==> config.mk <==
export PLATFORM = ihp-sg13g2
export DESIGN_NAME = seg_scan_scheduler
export DESIGN_NICKNAME = d
export VERILOG_FILES = /design/src/rtl/seg_pkg.sv /design/src/rtl/hex_to_7seg.sv /design/src/rtl/seg_scan_scheduler.sv
export SDC_FILE = /design/constraint.sdc
export NUM_CORES = 1
export LEC_CHECK = 0
export BUFFER_PORTS_ARGS = -buffer_cell sg13g2_buf_2
export CAP_MARGIN = 10
export CORE_ASPECT_RATIO = 2
export CORE_UTILIZATION = 45
export CTS_CLUSTER_DIAMETER = 30
export DETAILED_ROUTE_END_ITERATION = 12
export GPL_ROUTABILITY_DRIVEN = 0
export SYNTH_ARGS = -nofsm -noshare
export SYNTH_HDL_FRONTEND = slang
export SYNTH_HIERARCHICAL = 1
export SYNTH_SLANG_ARGS = --single-unit
export TNS_END_PERCENT = 50
==> constraint.sdc <==
create_clock -name clk -period 4.72 [get_ports clk]
set_input_delay 0.472 -clock clk [delete_from_list [all_inputs] [get_ports clk]]
set_output_delay 0.472 -clock clk [all_outputs]
set_load 0.05 [all_outputs]
==> src/rtl/seg_pkg.sv <==
// Shared encodings and lookup data for the 7-segment scan path.
// Segment patterns are {g,f,e,d,c,b,a}, active-low.
package seg_pkg;

  typedef enum logic [1:0] {
    StIdle,
    StBlank,
    StShow
  } state_e;

  localparam logic [6:0] SEG_OFF = 7'h7F;
  // Level that switches one anode strobe off; replicate per digit for the full bus.
  localparam logic       AN_OFF  = 1'b1;

  localparam logic [6:0] HEX_SEG [16] = '{
    7'h40, 7'h79, 7'h24, 7'h30, 7'h19, 7'h12, 7'h02, 7'h78,
    7'h00, 7'h10, 7'h08, 7'h03, 7'h46, 7'h21, 7'h06, 7'h0E
  };

endpackage

==> src/rtl/hex_to_7seg.sv <==
// Combinational hex nibble to active-low 7-segment pattern.
module hex_to_7seg
  import seg_pkg::*;
(
  input  logic [3:0] nibble,
  output logic [6:0] seg
);

  assign seg = HEX_SEG[nibble];

endmodule

==> src/rtl/seg_scan_scheduler.sv <==
// Multiplexed scan of an N-digit common-anode display with inter-digit blanking
// and a shadow/active double buffer that swaps only on frame boundaries.
module seg_scan_scheduler
  import seg_pkg::*;
#(
  parameter int unsigned NUM_DIGITS   = 8,
  parameter int unsigned REFRESH_DIV  = 100000,
  parameter int unsigned BLANK_CYCLES = 1000
) (
  input  logic                    clk,
  input  logic                    reset,
  input  logic [4*NUM_DIGITS-1:0] digits_in,
  input  logic [NUM_DIGITS-1:0]   dp_in,
  input  logic [NUM_DIGITS-1:0]   digit_en,
  input  logic                    load,
  output logic [NUM_DIGITS-1:0]   AN,
  output logic [6:0]              SEG,
  output logic                    DP,
  output logic                    frame_done
);

  localparam int unsigned IdxW     = (NUM_DIGITS > 1) ? $clog2(NUM_DIGITS) : 1;
  localparam int unsigned TimerMax = (REFRESH_DIV > BLANK_CYCLES) ? REFRESH_DIV : BLANK_CYCLES;
  localparam int unsigned TimerW   = $clog2(TimerMax + 1);
  localparam logic [TimerW-1:0] ShowLast  = TimerW'(REFRESH_DIV - 1);
  localparam logic [TimerW-1:0] BlankLast = TimerW'((BLANK_CYCLES > 0) ? BLANK_CYCLES - 1 : 0);
  localparam state_e AfterAdvance = (BLANK_CYCLES == 0) ? StShow : StBlank;

  state_e                  state_q, state_d;
  logic [IdxW-1:0]         idx_q, idx_d;
  logic [TimerW-1:0]       timer_q, timer_d;
  logic [4*NUM_DIGITS-1:0] shadow_digits_q, act_digits_q, act_digits_d;
  logic [NUM_DIGITS-1:0]   shadow_dp_q, act_dp_q, act_dp_d;
  logic [NUM_DIGITS-1:0]   shadow_en_q, act_en_q, act_en_d;
  logic [IdxW-1:0]         nxt_idx;
  logic                    frame_done_d;
  logic [3:0]              nibble_d;
  logic [6:0]              dec_seg;
  logic [NUM_DIGITS-1:0]   an_d;
  logic [6:0]              seg_d;
  logic                    dp_d;

  // Circular search upward from cur+1; returns cur itself when it is the only set bit.
  function automatic logic [IdxW-1:0] next_enabled(input logic [NUM_DIGITS-1:0] en,
                                                   input logic [IdxW-1:0]       cur);
    logic [IdxW-1:0] r;
    logic [IdxW-1:0] j;
    logic            found;
    r     = cur;
    found = 1'b0;
    for (int unsigned k = 1; k <= NUM_DIGITS; k++) begin
      j = IdxW'((32'(cur) + k) % NUM_DIGITS);
      if (!found && en[j]) begin
        r     = j;
        found = 1'b1;
      end
    end
    return r;
  endfunction

  function automatic logic [IdxW-1:0] lowest_set(input logic [NUM_DIGITS-1:0] en);
    logic [IdxW-1:0] r;
    logic [IdxW-1:0] j;
    r = '0;
    for (int i = NUM_DIGITS - 1; i >= 0; i--) begin
      j = IdxW'(i);
      if (en[j]) r = j;
    end
    return r;
  endfunction

  assign nxt_idx = next_enabled(act_en_q, idx_q);

  always_comb begin
    state_d      = state_q;
    idx_d        = idx_q;
    timer_d      = timer_q + TimerW'(1);
    act_digits_d = act_digits_q;
    act_dp_d     = act_dp_q;
    act_en_d     = act_en_q;
    frame_done_d = 1'b0;
    unique case (state_q)
      StIdle: begin
        timer_d = '0;
        if (shadow_en_q != '0) begin
          act_digits_d = shadow_digits_q;
          act_dp_d     = shadow_dp_q;
          act_en_d     = shadow_en_q;
          idx_d        = lowest_set(shadow_en_q);
          state_d      = AfterAdvance;
        end
      end
      StBlank: begin
        if (timer_q == BlankLast) begin
          timer_d = '0;
          state_d = StShow;
        end
      end
      StShow: begin
        if (timer_q == ShowLast) begin
          timer_d = '0;
          state_d = AfterAdvance;
          if (nxt_idx <= idx_q) begin
            // Wrap: swap in the pre-edge shadow and restart from its lowest enabled digit.
            frame_done_d = 1'b1;
            act_digits_d = shadow_digits_q;
            act_dp_d     = shadow_dp_q;
            act_en_d     = shadow_en_q;
            idx_d        = lowest_set(shadow_en_q);
            if (shadow_en_q == '0) state_d = StIdle;
          end else begin
            idx_d = nxt_idx;
          end
        end
      end
      default: begin
        timer_d = '0;
        state_d = StIdle;
      end
    endcase
  end

  assign nibble_d = act_digits_d[{idx_d, 2'b00} +: 4];

  hex_to_7seg u_hex_to_7seg (
    .nibble (nibble_d),
    .seg    (dec_seg)
  );

  always_comb begin
    an_d  = {NUM_DIGITS{AN_OFF}};
    seg_d = SEG_OFF;
    dp_d  = 1'b1;
    if (state_d == StShow) begin
      an_d[idx_d] = ~AN_OFF;
      seg_d       = dec_seg;
      dp_d        = ~act_dp_d[idx_d];
    end
  end

  always_ff @(posedge clk or posedge reset) begin
    if (reset) begin
      state_q         <= StIdle;
      idx_q           <= '0;
      timer_q         <= '0;
      shadow_digits_q <= '0;
      shadow_dp_q     <= '0;
      shadow_en_q     <= '0;
      act_digits_q    <= '0;
      act_dp_q        <= '0;
      act_en_q        <= '0;
      AN              <= {NUM_DIGITS{AN_OFF}};
      SEG             <= SEG_OFF;
      DP              <= 1'b1;
      frame_done      <= 1'b0;
    end else begin
      state_q      <= state_d;
      idx_q        <= idx_d;
      timer_q      <= timer_d;
      act_digits_q <= act_digits_d;
      act_dp_q     <= act_dp_d;
      act_en_q     <= act_en_d;
      AN           <= an_d;
      SEG          <= seg_d;
      DP           <= dp_d;
      frame_done   <= frame_done_d;
      if (load) begin
        shadow_digits_q <= digits_in;
        shadow_dp_q     <= dp_in;
        shadow_en_q     <= digit_en;
      end
    end
  end

endmodule

==> impl_metrics.csv <==
group,metric,value,unit
min_path,hp-start,"digit_en[3]",
critical_path,worstPathCellList,"buf_2, buf_1, mux2_1, mux4_1, nand2b_1, o21ai_1, nor2_1, a221oi_1, o21ai_1, a21o_1, a22oi_1, buf_1, mux2_1, mux4_1, mux2_1, buf_1, nor2b_2, a22oi_1, o21ai_1, nor2_1",
cells_and_area,num-nets-final,826,
critical_path,r2r_end,"SEG[6]",
critical_path,critical_path.slowest_cell,"a221oi_1",
timing,setup_viol,0,
detailed_routing,ant_nets,0,
global_routing,grt_usage,7.68,%
critical_path,crit_family,"compound AO/OA/AOI/OAI gates",
logic_synthesis,synth_top_area_share,50.2,%
die,core_area,28700,um2
cells_and_area,drive_gt1_share,16.8,%
clock_tree,clock_latency,370,ps
clock_tree,cts_sinks,135,
clock_tree,ctsLongestPathBuffers,3,
detailed_routing,wl_per_cell,30.3,um
logic_synthesis,synth.distinct_cells,37,
clock_tree,ctsHtreeMaxLevel,5,
logic_synthesis,synth_top_area_cell,"dfrbpq_1",
flow_run,maxCapViolCount,0,
die,io_pins,68,
logic_synthesis,synth_area,13200,um2
global_routing,gr-total-overflow,0,
detailed_routing,drt-metal2-wl,13500,um
timing,setup-tns-final,0,ps
cells_and_area,most-common-layout-cells,"dfrbpq_1, mux2_1, buf_2",
timing,finalCriticalPeriod,4080,ps
power_and_ir_drop,power_per_cell_area,247,nW/um2
die,taps,0,
die,start_util,45.9,%
global_routing,grt_max_degree,17,
global_routing,grt_first_pass_wirelength,37400,um
logic_synthesis,synth_flop_cell,"dfrbpq_1",
timing,fmax,245,MHz
timing,timing.slew.headroom,80.2,%
global_routing,grt_antenna_before_repair,0,
detailed_routing,metal4WireLength,1590,um
place,dpl.hpwl,18200,um
min_path,holdPathStages,3,
place,dp.cells,724,
logic_synthesis,avgSynthCellArea,20.7,um2
timing,clock_skew,7.33,ps
min_path,hold_class,"in2reg",
critical_path,r2r_cells,20,
timing,fin_crit_sh,86.5,%
logic_synthesis,yosys_warnings,4,
status,violations,"fanout limit",
critical_path,timing.rr.start,"idx_q[0]",
logic_synthesis,ys_seq_area_share,50.2,%
timing,rsz0062_at_grt,"no",
timing,hold_viol,0,
cells_and_area,layout_commonest_cell,"dfrbpq_1",
clock_tree,path_clk_slew,30,ps
timing,drv_slew,0,
logic_synthesis,synth_area_leaders,"dfrbpq_1, mux2_1, mux4_1",
detailed_routing,totalWireLength,23600,um
die,die_area,43200,um2
detailed_routing,via_count,5293,
clock_tree,cts_tree,"done",
critical_path,critPathRequiredTime,4970,ps
cells_and_area,n_antenna_cell,0,
critical_path,ff2ff_setup_slack,640,ps
place,io_buffer_count,67,
logic_synthesis,syn-num-nets,687,
critical_path,crit_buf_inv,4,
critical_path,cpPeakStageDelay,340,ps
clock_tree,postCtsSetupBuffers,0,
timing,worst_pin_slew,496,ps
cells_and_area,n_fill_cell,1513,
detailed_routing,drc,0,
power_and_ir_drop,ir_drop,3.41,mV
global_routing,grt_pass1_vias,5359,
logic_synthesis,syn_inst,636,
power_and_ir_drop,leakagePower,958,nW
die,die_height,277,um
clock_tree,ctsResizeCount,0,
min_path,min_to,"shadow_en_q[3]",
status,status,"finished, violations left",
detailed_routing,first_pass_iters,5,
power_and_ir_drop,total_power,3.74,mW
die,rows,63,
critical_path,critPathKind,"reg2reg",
cells_and_area,stdcell_count,780,
cells_and_area,synthToLayoutAreaGrowth,15.0,%
die,die_w,156,um
critical_path,start_kind,"register",
detailed_routing,via_per_inst,6.79,
critical_path,arrival,4330,ps
detailed_routing,metal3WireLength,8540,um
clock_tree,hold_buffers,0,
clock_tree,cts_root_buffer,"buf_8",
timing,drv_fanout,1,
critical_path,path_max_fanout,8,
critical_path,end_kind,"register",
logic_synthesis,ys_ff_latch,135,
detailed_routing,drt_iter0_drc,347,
clock_tree,cts-buffers-inserted,49,
## metrics by stage
| step | utilization (%) | hold slack (ps) | area, um2 | setup slack, ps |
|---|---|---|---|---|
| 2_1_floorplan | - | 283 | 13200 | 1730 |
| 3_3_place_gp | 47.4 | 300 | 13600 | 908 |
| 3_5_place_dp | 47.4 | 310 | 13600 | 735 |
| 4_1_cts | 52.8 | 257 | 15100 | 694 |
| 5_1_grt | 52.8 | 255 | 15100 | 310 |
| 6_report | 52.8 | 281 | 15100 | 639 |
## worst min-delay path: stages
cell     delay [ps]
buf_2            60
nand2_1          40
o21ai_1          40
## Yosys cell counts (6+ instances only)
master,instances
a21oi_1,20
a221oi_1,8
a22oi_1,9
and2_1,9
buf_1,12
buf_2,10
buf_4,6
buf_8,7
dfrbpq_1,135
inv_1,36
mux2_1,128
mux4_1,21
nand2_1,30
nand2b_1,15
nand3_1,20
nor2_1,55
nor2b_1,11
nor3_1,14
nor4_1,10
o21ai_1,24
or2_1,6
xnor2_1,9
xor2_1,8
## sequential cells by signal (all words and copies together) (netlist names)
name             count
shadow_digits_q     32
SEG                  7
act_digits_q        32
shadow_dp_q          8
frame_done           1
act_dp_q             8
timer_q             17
AN                   8
idx_q                3
shadow_en_q          8
state_q              2
DP                   1
act_en_q             8
## area by class of cell
type / count / area (um2) / area share (%)
sequential: 135 / 6610 / 43.7
clock inverter: 7 / 38.1 / 0.252
timing repair buffer: 127 / 1050 / 6.90
clock buffer: 49 / 1500 / 9.93
multi-input combinational: 422 / 5720 / 37.8
inverter: 40 / 225 / 1.49
## worst max-delay path by stage
stage	end	slack [ps]	start	cells past startpoint
5_1_grt	SEG[6]	310	idx_q[0]	21
3_3_place_gp	SEG[6]	910	idx_q[0]	20
6_report	SEG[6]	640	idx_q[0]	20
4_1_cts	SEG[3]	690	idx_q[0]	19
3_5_place_dp	SEG[4]	740	idx_q[0]	20
2_1_floorplan	AN[0]	1730	reset	1
## report_power, final
part | switching (mW) | total, mW | internal (mW)
Combinational | 0.256 | 0.510 | 0.254
Clock | 0.418 | 1.43 | 1.01
Sequential | 0.0774 | 1.81 | 1.73
## per-layer routing
layer   part of all wire [%]  global-route usage (%)  up-vias
Metal1                     -                       -     2660
Metal3                    36                    9.67      216
Metal2                    57                    21.6     2415
Metal4                   6.7                   0.781        2
Metal5                0.0085                       0        -
## kinds of logic (layout without fill, tap and decap cells)
| family | Yosys count | after routing | share of synthesized area [%] |
|---|---|---|---|
| simple gates | 192 | 192 | 12.9 |
| mux | 149 | 149 | 23.7 |
| flops | 135 | 135 | 50.2 |
| buf+inv | 79 | 223 | 6.35 |
| compound gates | 64 | 64 | 4.97 |
| xor+xnor | 17 | 17 | 1.87 |
Power figures use the tool's default switching activity.
